`src/rtl/sram_array_ctrl_if.sv`:
```
// Single-port request/response bus of the SRAM array controller.
// The requester takes the master side; the array takes the slave side.
interface sram_array_ctrl_if #(
    parameter int WIDTH  = 8,
    parameter int DEPTH  = 16,
    parameter int ADDR_W = $clog2(DEPTH)
);
    logic              req_valid;
    logic              req_ready;
    logic              req_we;
    logic [ADDR_W-1:0] req_addr;
    logic [WIDTH-1:0]  req_wdata;
    logic [WIDTH-1:0]  req_wmask;
    logic [WIDTH-1:0]  rdata;
    logic              rvalid;
    logic              err;
    logic              init_done;

    modport master (
        output req_valid, req_we, req_addr, req_wdata, req_wmask,
        input  req_ready, rdata, rvalid, err, init_done
    );

    modport slave (
        input  req_valid, req_we, req_addr, req_wdata, req_wmask,
        output req_ready, rdata, rvalid, err, init_done
    );
endinterface

```
`src/rtl/sram_array_ctrl.sv`:
```
// Synchronous SRAM array model: DEPTH x WIDTH words, per-bit write mask,
// out-of-range detection, optional post-reset clear sweep, fixed 3-cycle access.
module sram_array_ctrl #(
    parameter int WIDTH      = 8,
    parameter int DEPTH      = 16,
    parameter int ADDR_W     = $clog2(DEPTH),
    parameter bit INIT_CLEAR = 1'b1
) (
    input logic               clk,
    input logic               rst_n,
    sram_array_ctrl_if.slave  bus
);
    typedef enum logic [1:0] {ST_INIT, ST_IDLE, ST_PRE, ST_ACC} state_t;

    localparam logic [ADDR_W:0]   DEPTH_EXT = (ADDR_W + 1)'(DEPTH);
    localparam logic [ADDR_W-1:0] LAST_IDX  = ADDR_W'(DEPTH - 1);

    state_t            state;
    logic [ADDR_W-1:0] cnt;
    logic              we_q;
    logic [ADDR_W-1:0] addr_q;
    logic [WIDTH-1:0]  wdata_q;
    logic [WIDTH-1:0]  wmask_q;

    logic [WIDTH-1:0]  mem [DEPTH];
    logic              in_range;
    logic              mem_we;
    logic [ADDR_W-1:0] mem_addr;
    logic [WIDTH-1:0]  mem_wdata;

    assign in_range = ({1'b0, addr_q} < DEPTH_EXT);

    // NOTE: every variable gets a default at the top of always_comb so no path leaves it unassigned (no latch).
    always_comb begin
        mem_we    = 1'b0;
        mem_addr  = addr_q;
        mem_wdata = (mem[addr_q] & ~wmask_q) | (wdata_q & wmask_q);
        if (state == ST_INIT) begin
            mem_we    = rst_n;
            mem_addr  = cnt;
            mem_wdata = '0;
        end else if (state == ST_ACC && we_q && in_range) begin
            // rst_n gating keeps an asserted reset from landing a write.
            mem_we = rst_n;
        end
    end

    // NOTE: the storage array has no reset; only the clear sweep initialises it.
    always_ff @(posedge clk) begin
        if (mem_we) mem[mem_addr] <= mem_wdata;
    end

    // NOTE: sequential state uses non-blocking assignments so every register samples pre-edge values.
    always_ff @(posedge clk or negedge rst_n) begin
        if (!rst_n) begin
            state         <= INIT_CLEAR ? ST_INIT : ST_IDLE;
            cnt           <= '0;
            we_q          <= 1'b0;
            addr_q        <= '0;
            wdata_q       <= '0;
            wmask_q       <= '0;
            bus.req_ready <= 1'b0;
            bus.rdata     <= '0;
            bus.rvalid    <= 1'b0;
            bus.err       <= 1'b0;
            bus.init_done <= 1'b0;
        end else begin
            bus.rvalid <= 1'b0;
            bus.err    <= 1'b0;
            case (state)
                ST_INIT: begin
                    cnt <= cnt + 1'b1;
                    if (cnt == LAST_IDX) begin
                        cnt           <= '0;
                        state         <= ST_IDLE;
                        bus.init_done <= 1'b1;
                        bus.req_ready <= 1'b1;
                    end
                end
                ST_IDLE: begin
                    bus.init_done <= 1'b1;
                    bus.req_ready <= 1'b1;
                    if (bus.req_valid && bus.req_ready) begin
                        we_q          <= bus.req_we;
                        addr_q        <= bus.req_addr;
                        wdata_q       <= bus.req_wdata;
                        wmask_q       <= bus.req_wmask;
                        bus.req_ready <= 1'b0;
                        state         <= ST_PRE;
                    end
                end
                ST_PRE: begin
                    state <= ST_ACC;
                end
                ST_ACC: begin
                    state         <= ST_IDLE;
                    bus.req_ready <= 1'b1;
                    if (!in_range) bus.err <= 1'b1;
                    if (!we_q) begin
                        bus.rvalid <= 1'b1;
                        bus.rdata  <= in_range ? mem[addr_q] : '0;
                    end
                end
                default: state <= ST_IDLE;
            endcase
        end
    end
endmodule
```
`src/flat_wrapper.sv`:
```
// flat-port wrapper written by rule: the top's interface ports become plain ports
module sram_array_ctrl_flat 
#(
    parameter int WIDTH      = 8,
    parameter int DEPTH      = 16,
    parameter int ADDR_W     = $clog2(DEPTH),
    parameter bit INIT_CLEAR = 1'b1
)
  (clk, rst_n, bus_req_valid, bus_req_we, bus_req_addr, bus_req_wdata, bus_req_wmask, bus_req_ready, bus_rdata, bus_rvalid, bus_err, bus_init_done);
  sram_array_ctrl_if #(.WIDTH(WIDTH), .DEPTH(DEPTH), .ADDR_W(ADDR_W)) bus_i ();
  input logic clk;
  input logic rst_n;
  input wire logic [$bits(bus_i.req_valid)-1:0] bus_req_valid;
  input wire logic [$bits(bus_i.req_we)-1:0] bus_req_we;
  input wire logic [$bits(bus_i.req_addr)-1:0] bus_req_addr;
  input wire logic [$bits(bus_i.req_wdata)-1:0] bus_req_wdata;
  input wire logic [$bits(bus_i.req_wmask)-1:0] bus_req_wmask;
  output wire logic [$bits(bus_i.req_ready)-1:0] bus_req_ready;
  output wire logic [$bits(bus_i.rdata)-1:0] bus_rdata;
  output wire logic [$bits(bus_i.rvalid)-1:0] bus_rvalid;
  output wire logic [$bits(bus_i.err)-1:0] bus_err;
  output wire logic [$bits(bus_i.init_done)-1:0] bus_init_done;
  assign bus_i.req_valid = bus_req_valid;
  assign bus_i.req_we = bus_req_we;
  assign bus_i.req_addr = bus_req_addr;
  assign bus_i.req_wdata = bus_req_wdata;
  assign bus_i.req_wmask = bus_req_wmask;
  assign bus_req_ready = bus_i.req_ready;
  assign bus_rdata = bus_i.rdata;
  assign bus_rvalid = bus_i.rvalid;
  assign bus_err = bus_i.err;
  assign bus_init_done = bus_i.init_done;
  sram_array_ctrl #(.WIDTH(WIDTH), .DEPTH(DEPTH), .ADDR_W(ADDR_W), .INIT_CLEAR(INIT_CLEAR)) u_core (.clk(clk), .rst_n(rst_n), .bus(bus_i));
endmodule
```
`config.mk`:
```
export PLATFORM = ihp-sg13g2
export DESIGN_NAME = sram_array_ctrl_flat
export DESIGN_NICKNAME = d
export VERILOG_FILES = /design/src/rtl/sram_array_ctrl_if.sv /design/src/rtl/sram_array_ctrl.sv /design/src/flat_wrapper.sv
export SDC_FILE = /design/constraint.sdc
export NUM_CORES = 1
export LEC_CHECK = 0
export BUFFER_PORTS_ARGS = -buffer_cell sg13g2_buf_2
export CAP_MARGIN = 20
export CORE_AREA = 20 20 179 182
export CTS_CLUSTER_SIZE = 4
export DETAILED_ROUTE_END_ITERATION = 8
export DIE_AREA = 0 0 199 202
export PLACE_DENSITY = 0.87
export SETUP_SLACK_MARGIN = 0.2
export SLEW_MARGIN = 20
export SYNTH_ARGS = -nofsm -noshare
export SYNTH_HDL_FRONTEND = slang
export SYNTH_SLANG_ARGS = --single-unit
```
`constraint.sdc`:
```
create_clock -name clk -period 1.6 [get_ports clk]
set_input_delay 0.4 -clock clk [delete_from_list [all_inputs] [get_ports clk]]
set_output_delay 0.4 -clock clk [all_outputs]
set_load 0.1 [all_outputs]
```
==> results.sh, run 1 <==
export IMPL_outcome="finished with violations"
export IMPL_failed_checks="fanout limit, setup timing"
export IMPL_htree_levels=5
export IMPL_area_growth_synth_to_final_pct=22.69
export IMPL_drt_total_wl_um=37990
export IMPL_drtAntennaViolNets=0
export IMPL_setup_tns_ns=-0.002205
export IMPL_drv_fanout=1
export IMPL_cts_buffer_depth=3
export IMPL_end_kind="flip-flop"
export IMPL_synth_commonest_cells="dfrbpq_1, o21ai_1, nand2_1"
export IMPL_stdcell_count=1044
export IMPL_synth_cell_types=34
export IMPL_cts_root_buffer="buf_8"
export IMPL_drive_gt1_share_pct=20.11
export IMPL_drv_slew=0
export IMPL_io_buffer_count=34
export IMPL_route_metal4_wl_um=5528
export IMPL_grt_pass1_wl_um=47020
export IMPL_period_share_pct=100.1
export IMPL_critPathArrivalTime_ns=1.81
export IMPL_worstPathMaxFanout=8
export IMPL_cts_hold_buf=0
export IMPL_netlist_instances=742
export IMPL_multi_input_area_um2=5530
export IMPL_io_pins=36
export IMPL_fillers=855
export IMPL_clk_pin_slew_ns=0.03
export IMPL_leakagePower_nw=600.8
export IMPL_dieArea_um2=40200
export IMPL_dieHeight_um=202
export IMPL_vias=7485
export IMPL_yosys_cell_count_top_type="dfrbpq_1"
export IMPL_ir_drop_v=0.02016
export IMPL_synth_area_leaders="dfrbpq_1, mux2_1, o21ai_1"
export IMPL_relSlewSlack_pct=87.58
export IMPL_synth_flop_cell="dfrbpq_1"
export IMPL_drt_initial_drc_count=966
export IMPL_max_cap_viol_count=0
export IMPL_n_antenna_cell=0
export IMPL_fin_crit_ns=1.602
export IMPL_crit_type="reg -> reg"
export IMPL_dp_hpwl_um=19920
export IMPL_fp_row_count=42
export IMPL_finalSetupViolations=1
export IMPL_syn_area_per_cell_um2=20.34
export IMPL_fin_ws_ns=-0.002205
export IMPL_reg2reg_slack_ns=-0.002
export IMPL_yosysWarnings=1
export IMPL_antenna_found_initial=0
export IMPL_synth_seq_cells=166
export IMPL_metal3_wirelength_um=13770
export IMPL_gr_total_overflow=0
export IMPL_dp_slack_ns=0.04667
export IMPL_n_tap_cell=0
export IMPL_fp_dieW_um=199
export IMPL_ys_seq_area_share_pct=53.87
export IMPL_core_um2=25150
export IMPL_finalNetCount=1064
export IMPL_cts_tree="built"
export IMPL_grt_max_degree=17
export IMPL_hp_class="in -> reg"
export IMPL_drc_errors=0
export IMPL_cts_sinks=166
export IMPL_insertion_delay_ns=0.39
export IMPL_finClkSkew_ns=0.02852
export IMPL_place_area_um2=15980
export IMPL_numCtsBuffers=49
export IMPL_path_cells="buf_8 > buf_16 > buf_16 > mux2_1 > mux4_1 > nor3_2 > or4_1 > buf_8 > o21ai_1"
export IMPL_worst_slew_pin_slew_ns=0.3113
export IMPL_yosysTopAreaCell="dfrbpq_1"
export IMPL_seq_area_um2=8143
export IMPL_grtUsageTotal_pct=10.24
export IMPL_grt_pass1_vias=6391
export IMPL_initial_utilization_pct=60.03
export IMPL_start_kind="flip-flop"
export IMPL_dr_pass1_iters=5
export IMPL_finalHoldViolations=0
export IMPL_slowest_stage="or4_1"
export IMPL_synth_area_um2=15100
export IMPL_fmax_mhz=624.1
export IMPL_rsz0062_at_grt="yes"
export IMPL_avgViaCountPerCell=7.170
export IMPL_wl_metal2_um=18600
export IMPL_slowest_delay_ns=0.29
export IMPL_cellPowerDensity_nw_per_um2=1093
export IMPL_p_total_mw=20.25
export IMPL_gp_congestion=0.4671
export IMPL_yosys_area_top_type_share_pct=53.87
export IMPL_wire_per_inst_um=36.38
export IMPL_fin_area_um2=18520
export IMPL_dp_cells=935
export IMPL_crit_required_ns=1.80
layout make-up:
class | count | area share [%]
clock buffer | 49 | 8.121
clock inverter | 6 | 0.1763
inverter | 12 | 0.3918
multi-input combinational | 484 | 29.86
sequential | 166 | 43.97
tie | 129 | 5.055
timing repair buffer | 198 | 12.43
what timing repair did:
item / 4_1_cts / 5_1_grt
setup buffers: 18 / 36
setup endpoints to repair: 127 / 135
gates resized for setup: 41 / 53
pin swaps: 34 / 67
path summary, 6_finish.rpt:
path,cells past startpoint,to,startpoint
setup / recovery,9,u_core.mem[9][6]$_DFFE_PP_,u_core.addr_q[1]$_DFFE_PN0P_
setup reg to reg,9,u_core.mem[9][6]$_DFFE_PP_,u_core.addr_q[1]$_DFFE_PN0P_
min in group asynchronous,1,u_core.bus.rdata[3]$_DFFE_PN0P_,rst_n
max in group asynchronous,4,u_core.bus.rvalid$_DFF_PN0_,rst_n
hold reg to reg,2,u_core.mem[11][4]$_DFFE_PP_,u_core.mem[11][4]$_DFFE_PP_
hold / removal,3,u_core.addr_q[0]$_DFFE_PN0P_,bus_req_addr[0]
placed cells by master, fill, tap and decap left out, types with 11 or more instances in the layout:
cell / synthesis / final
dfrbpq_1: 166 / 160
o21ai_1: 139 / 139
nand2_1: 138 / 138
tiehi: 1 / 128
buf_1: 7 / 78
mux2_1: 72 / 68
buf_2: 6 / 62
buf_8: 14 / 56
buf_4: 43 / 31
buf_16: 8 / 20
mux2_2: 15 / 19
nand4_1: 18 / 18
inv_1: 10 / 16
a21oi_1: 13 / 13
mux4_1: 12 / 12
nor2b_1: 11 / 11
per-stage QoR:
step,utilization (%),hold WS (ns)
floorplan,-,0.2619
global placement,63.56,0.2705
detailed placement,63.56,0.2753
CTS,71.21,0.1750
global route,73.65,0.1298
finish,73.65,0.1898
kinds of logic (layout without fill, tap and decap cells):
| group | count (synthesis) | count (layout) | synth area share [%] |
|---|---|---|---|
| AND/OR/NAND/NOR | 214 | 214 | 11.66 |
| AO/OA/AOI/OAI | 167 | 167 | 10.42 |
| flip-flops | 166 | 166 | 53.87 |
| multiplexers | 99 | 99 | 13.67 |
| buffers and inverters | 90 | 265 | 9.904 |
| XOR/XNOR | 4 | 4 | 0.3846 |
| other | 2 | 129 | 0.09616 |
metal layers:
layer,up-vias,GRT usage [%],part of all wire [%]
Metal3,686,14.50,36
Metal5,-,0,0.22
Metal2,3588,26.85,49
Metal1,3194,-,-
Metal4,17,1.001,15
registers in the layout, summed over array words and instances, names as in the netlist, 2 cells and up:
signal,count
u_core.mem,128
u_core.bus.rdata,8
u_core.wdata_q,8
u_core.wmask_q,8
u_core.addr_q,4
u_core.cnt,4
u_core.state,2
worst max-delay path: cells and delay by family (launching register included):
kind | cells | cell delay [ns]
buf+inv | 4 | 0.36
mux | 2 | 0.36
simple gates | 2 | 0.34
flops | 1 | 0.20
compound gates | 1 | 0.16
where the power goes:
part / internal, mW / switching (mW)
clock: 2.98 / 1.47
combinational: 3.28 / 3.74
sequential: 7.92 / 0.844
total: 14.2 / 6.06
Note: power is estimated with default switching activity, not from simulation.
==> run 2: changes to the inputs <==
Clock period 1.6 ns to 1.5 ns, I/O delays scaled along.
==> results.sh, run 2 (synthesis results as in run 1) <==
export IMPL_worst_slew_pin_slew_ns=0.3532
export IMPL_vias=8330
export IMPL_hp_class="in -> reg"
export IMPL_finalSetupViolations=106
export IMPL_core_um2=25150
export IMPL_route_metal4_wl_um=8876
export IMPL_dp_cells=942
export IMPL_final_common_cell="dfrbpq_1"
export IMPL_largest_register="u_core.mem"
export IMPL_stdcell_count=1083
export IMPL_whs_ns=0.1808
export IMPL_outcome="finished with violations"
export IMPL_cts_tree="built"
export IMPL_initial_utilization_pct=60.03
export IMPL_crit_required_ns=1.72
export IMPL_fin_crit_ns=1.636
export IMPL_cts_buffer_depth=3
export IMPL_dieHeight_um=202
export IMPL_io_buffer_count=34
export IMPL_slowest_stage="mux4_1"
export IMPL_cts_root_buffer="buf_8"
export IMPL_failed_checks="fanout limit, setup timing"
export IMPL_fp_row_count=42
export IMPL_end_kind="flip-flop"
export IMPL_ir_drop_v=0.01830
export IMPL_rsz0062_at_grt="yes"
export IMPL_largest_reg_flops=128
export IMPL_wire_per_inst_um=42.53
export IMPL_p_total_mw=23.94
export IMPL_metal3_wirelength_um=16430
export IMPL_crit_type="reg -> reg"
export IMPL_drt_initial_drc_count=1195
export IMPL_relSlewSlack_pct=85.92
export IMPL_drive_gt1_share_pct=23.08
export IMPL_setup_tns_ns=-4.561
export IMPL_finalNetCount=1103
export IMPL_area_growth_synth_to_final_pct=28.26
export IMPL_max_cap_viol_count=0
export IMPL_antenna_found_initial=0
export IMPL_dp_hpwl_um=20330
export IMPL_dieArea_um2=40200
export IMPL_cellPowerDensity_nw_per_um2=1237
export IMPL_finClkSkew_ns=0.04275
export IMPL_layout_common_cells="dfrbpq_1, o21ai_1, nand2_1"
export IMPL_cp_common_cell="buf_8"
export IMPL_cts_sinks=166
export IMPL_fp_dieW_um=199
export IMPL_path_cells="buf_8 > mux2_1 > mux4_1 > nor3_2 > or4_1 > buf_8 > buf_8 > o21ai_1"
export IMPL_drv_fanout=1
export IMPL_gp_congestion=0.4692
export IMPL_grt_pass1_wl_um=57810
export IMPL_avgViaCountPerCell=7.692
export IMPL_n_antenna_cell=0
export IMPL_n_tap_cell=0
export IMPL_start_kind="flip-flop"
export IMPL_drv_slew=0
export IMPL_drc_errors=0
export IMPL_finalHoldViolations=0
export IMPL_slowest_delay_ns=0.25
export IMPL_fmax_mhz=611.3
export IMPL_wl_metal2_um=20470
export IMPL_drtAntennaViolNets=0
export IMPL_worstPathMaxFanout=7
export IMPL_grt_max_degree=17
export IMPL_htree_levels=5
export IMPL_grtUsageTotal_pct=12.90
export IMPL_drt_total_wl_um=46060
export IMPL_critPathArrivalTime_ns=1.85
export IMPL_dr_pass1_iters=5
export IMPL_clk_pin_slew_ns=0.03
export IMPL_insertion_delay_ns=0.40
export IMPL_period_share_pct=109.1
export IMPL_io_pins=36
export IMPL_numCtsBuffers=49
export IMPL_grt_pass1_vias=7187
export IMPL_leakagePower_nw=582.3
export IMPL_fin_ws_ns=-0.1360
export IMPL_gr_total_overflow=0
==> run 2: final cells by class <==
| class | count | area (µm²) |
|---|---|---|
| repair buffers | 237 | 3061 |
| multi-input cells | 484 | 5606 |
| clock buffers | 49 | 1504 |
| inverters | 12 | 78.02 |
| flip-flops and latches | 166 | 8143 |
| tie cells | 129 | 936.2 |
| clock inverters | 6 | 32.66 |
| fillers | 741 | 5786 |
==> run 2: repair_timing <==
item / 4_1_cts / 5_1_grt
setup buffers: 44 / 42
setup endpoints to repair: 132 / 139
resized for setup: 90 / 51
pin swaps: 80 / 29
hold buffers: 0 / 0
==> run 2: power by group <==
part | switching [mW] | internal, mW
Combinational | 4.80 | 4.78
Clock | 1.71 | 3.19
Sequential | 1.01 | 8.45
Total | 7.53 | 16.4
==> run 2: path summary, 6_finish.rpt <==
check	from	endpoint	slack (ns)	depth (start not counted)
max	u_core.addr_q[3]$_DFFE_PN0P_	u_core.mem[2][1]$_DFFE_PP_	-0.14	8
min	bus_req_wmask[4]	u_core.wmask_q[4]$_DFFE_PN0P_	0.18	2
max reg2reg	u_core.addr_q[3]$_DFFE_PN0P_	u_core.mem[2][1]$_DFFE_PP_	-0.14	8
min reg2reg	u_core.mem[11][6]$_DFFE_PP_	u_core.mem[11][6]$_DFFE_PP_	0.28	2
max in group asynchronous	rst_n	u_core.addr_q[2]$_DFFE_PN0P_	0.30	4
min in group asynchronous	rst_n	u_core.cnt[1]$_DFFE_PN0P_	0.41	2
==> run 2: stage by stage <==
stage                     setup WS, ns  cell area [µm²]  utilization [%]
after floorplan                 0.2431            16020                -
after global placement        0.003450            16100            64.00
after detailed placement      -0.09076            16100            64.00
after CTS                      0.04030            18650            74.17
after global routing           -0.2096            19360            76.99
final                          -0.1360            19360            76.99
==> run 2: layer usage <==
layer	vias up	part of all wire (%)	track usage, %
Metal5	-	0.61	0
Metal4	57	19	3.230
Metal3	1060	36	16.23
Metal2	3932	44	34.41
Metal1	3281	-	-
==> run 2: worst max-delay path: cells and delay by family (launching register included) <==
kind                   cells  cell delay (ns)
DFF                        1             0.24
muxes                      2             0.44
buffers and inverters      3             0.30
and+or+nand+nor            2             0.30
AOI/OAI and AO/OA          1             0.17
==> run 3: changes to the inputs <==
Settings changed: CORE_AREA 20 20 179 182 to 20 20 174 177, DIE_AREA 0 0 199 202 to 0 0 194 197, PLACE_DENSITY 0.87 to 0.92.
Clock period 1.5 ns to 2.04 ns, I/O delays scaled along.
==> results.sh, run 3 (synthesis results as in run 1) <==
export IMPL_outcome="finished with violations"
export IMPL_failed_checks="fanout limit"
export IMPL_rsz0062_at_grt="yes"
export IMPL_antenna_found_initial=0
export IMPL_cts_root_buffer="buf_8"
export IMPL_hp_class="reg -> reg"
export IMPL_cts_sinks=166
export IMPL_dr_pass1_iters=5
export IMPL_drv_slew=0
export IMPL_final_common_cell="dfrbpq_1"
export IMPL_relSlewSlack_pct=83.26
export IMPL_insertion_delay_ns=0.38
export IMPL_leakagePower_nw=530.2
export IMPL_finalHoldViolations=0
export IMPL_grt_pass1_wl_um=50010
export IMPL_metal3_wirelength_um=14440
export IMPL_clk_pin_slew_ns=0.03
export IMPL_period_share_pct=93.02
export IMPL_area_growth_synth_to_final_pct=14.96
export IMPL_fp_dieW_um=194
export IMPL_route_metal4_wl_um=5701
export IMPL_dp_hpwl_um=19790
export IMPL_drt_initial_drc_count=825
export IMPL_finalSetupViolations=0
export IMPL_vias=7457
export IMPL_wire_per_inst_um=37.75
export IMPL_n_antenna_cell=0
export IMPL_fp_row_count=40
export IMPL_drt_total_wl_um=37480
export IMPL_core_um2=23220
export IMPL_worst_slew_pin_slew_ns=0.4199
export IMPL_finalNetCount=1013
export IMPL_gp_congestion=0.4660
export IMPL_htree_levels=5
export IMPL_end_kind="flip-flop"
export IMPL_p_total_mw=14.89
export IMPL_dieArea_um2=38220
export IMPL_worstPathMaxFanout=8
export IMPL_finClkSkew_ns=0.01897
export IMPL_start_kind="flip-flop"
export IMPL_max_cap_viol_count=0
export IMPL_setup_tns_ns=0
export IMPL_layout_common_cells="dfrbpq_1, o21ai_1, nand2_1"
export IMPL_grtUsageTotal_pct=11.64
export IMPL_numCtsBuffers=49
export IMPL_largest_reg_flops=128
export IMPL_largest_register="u_core.mem"
export IMPL_cts_tree="built"
export IMPL_grt_max_degree=17
export IMPL_drtAntennaViolNets=0
export IMPL_io_buffer_count=34
export IMPL_drive_gt1_share_pct=13.60
export IMPL_ir_drop_v=0.007580
export IMPL_crit_required_ns=2.27
export IMPL_cts_buffer_depth=3
export IMPL_grt_pass1_vias=6696
export IMPL_whs_ns=0.2864
export IMPL_n_tap_cell=0
export IMPL_crit_type="reg -> reg"
export IMPL_gr_total_overflow=0
export IMPL_wl_metal2_um=17230
export IMPL_cellPowerDensity_nw_per_um2=857.8
export IMPL_dieHeight_um=197
export IMPL_reg2reg_slack_ns=0.14
export IMPL_fin_crit_ns=1.898
export IMPL_drv_fanout=1
export IMPL_io_pins=36
export IMPL_critPathArrivalTime_ns=2.13
export IMPL_drc_errors=0
export IMPL_fmax_mhz=527.0
export IMPL_cts_hold_buf=0
export IMPL_avgViaCountPerCell=7.510
export IMPL_dp_cells=919
export IMPL_initial_utilization_pct=65.00
export IMPL_stdcell_count=993
run 3: cell count changes in the layout (fill, tap and decap cells not counted), sizes merged:
cell	previous run	this run
buf	286	196
run 3: cell type report:
cell class	instances	area, µm²
Sequential cell	166	8134
Fill cell	774	5870
Clock buffer	49	1504
Timing Repair Buffer	147	1221
Inverter	12	72.58
Tie cell	129	936.2
Clock inverter	6	32.66
Multi-Input combinational cell	484	5454
run 3: path summary, 6_finish.rpt:
check                                                 to  depth (start not counted)                        start
max                          u_core.mem[13][2]$_DFFE_PP_                          6  u_core.state[0]$_DFFE_PN0P_
min                          u_core.mem[15][7]$_DFFE_PP_                          2  u_core.mem[15][7]$_DFFE_PP_
max reg2reg                  u_core.mem[13][2]$_DFFE_PP_                          6  u_core.state[0]$_DFFE_PN0P_
min reg2reg                  u_core.mem[15][7]$_DFFE_PP_                          2  u_core.mem[15][7]$_DFFE_PP_
max in group asynchronous  u_core.wmask_q[4]$_DFFE_PN0P_                          5                        rst_n
min in group asynchronous   u_core.addr_q[1]$_DFFE_PN0P_                          2                        rst_n
run 3: worst max-delay path: stages, from the launching register on:
cell,delay [ns]
dfrbpq_1,0.26
nor2_1,0.36
buf_1,0.25
buf_1,0.23
or4_1,0.28
buf_1,0.25
o21ai_1,0.13
run 3: stage by stage:
step / area [µm²] / worst slack (ns) / utilization (%)
floorplan: 16020 / 0.7831 / -
global route: 17350 / 0.1065 / 74.73
detailed placement: 15630 / 0.2785 / 67.31
global placement: 15630 / 0.3570 / 67.31
CTS: 17200 / 0.2043 / 74.06
finish: 17350 / 0.1424 / 74.73
run 3: repair_timing:
action | in CTS | in global routing
setup buffers | 3 | 16
setup endpoints to repair | 4 | 74
pin swaps | 1 | 10
resized for setup | 1 | 9
run 3: power breakdown:
part           internal (mW)  switching, mW
Sequential              6.21          0.703
Combinational           1.75           2.72
Clock                   2.34           1.17
run 3: per-layer routing:
layer	vias up	share of wire [%]	global-route usage [%]
Metal5	-	0.29	0.04669
Metal4	19	15	1.827
Metal3	769	39	16.11
Metal2	3570	46	30.13
Metal1	3099	-	-
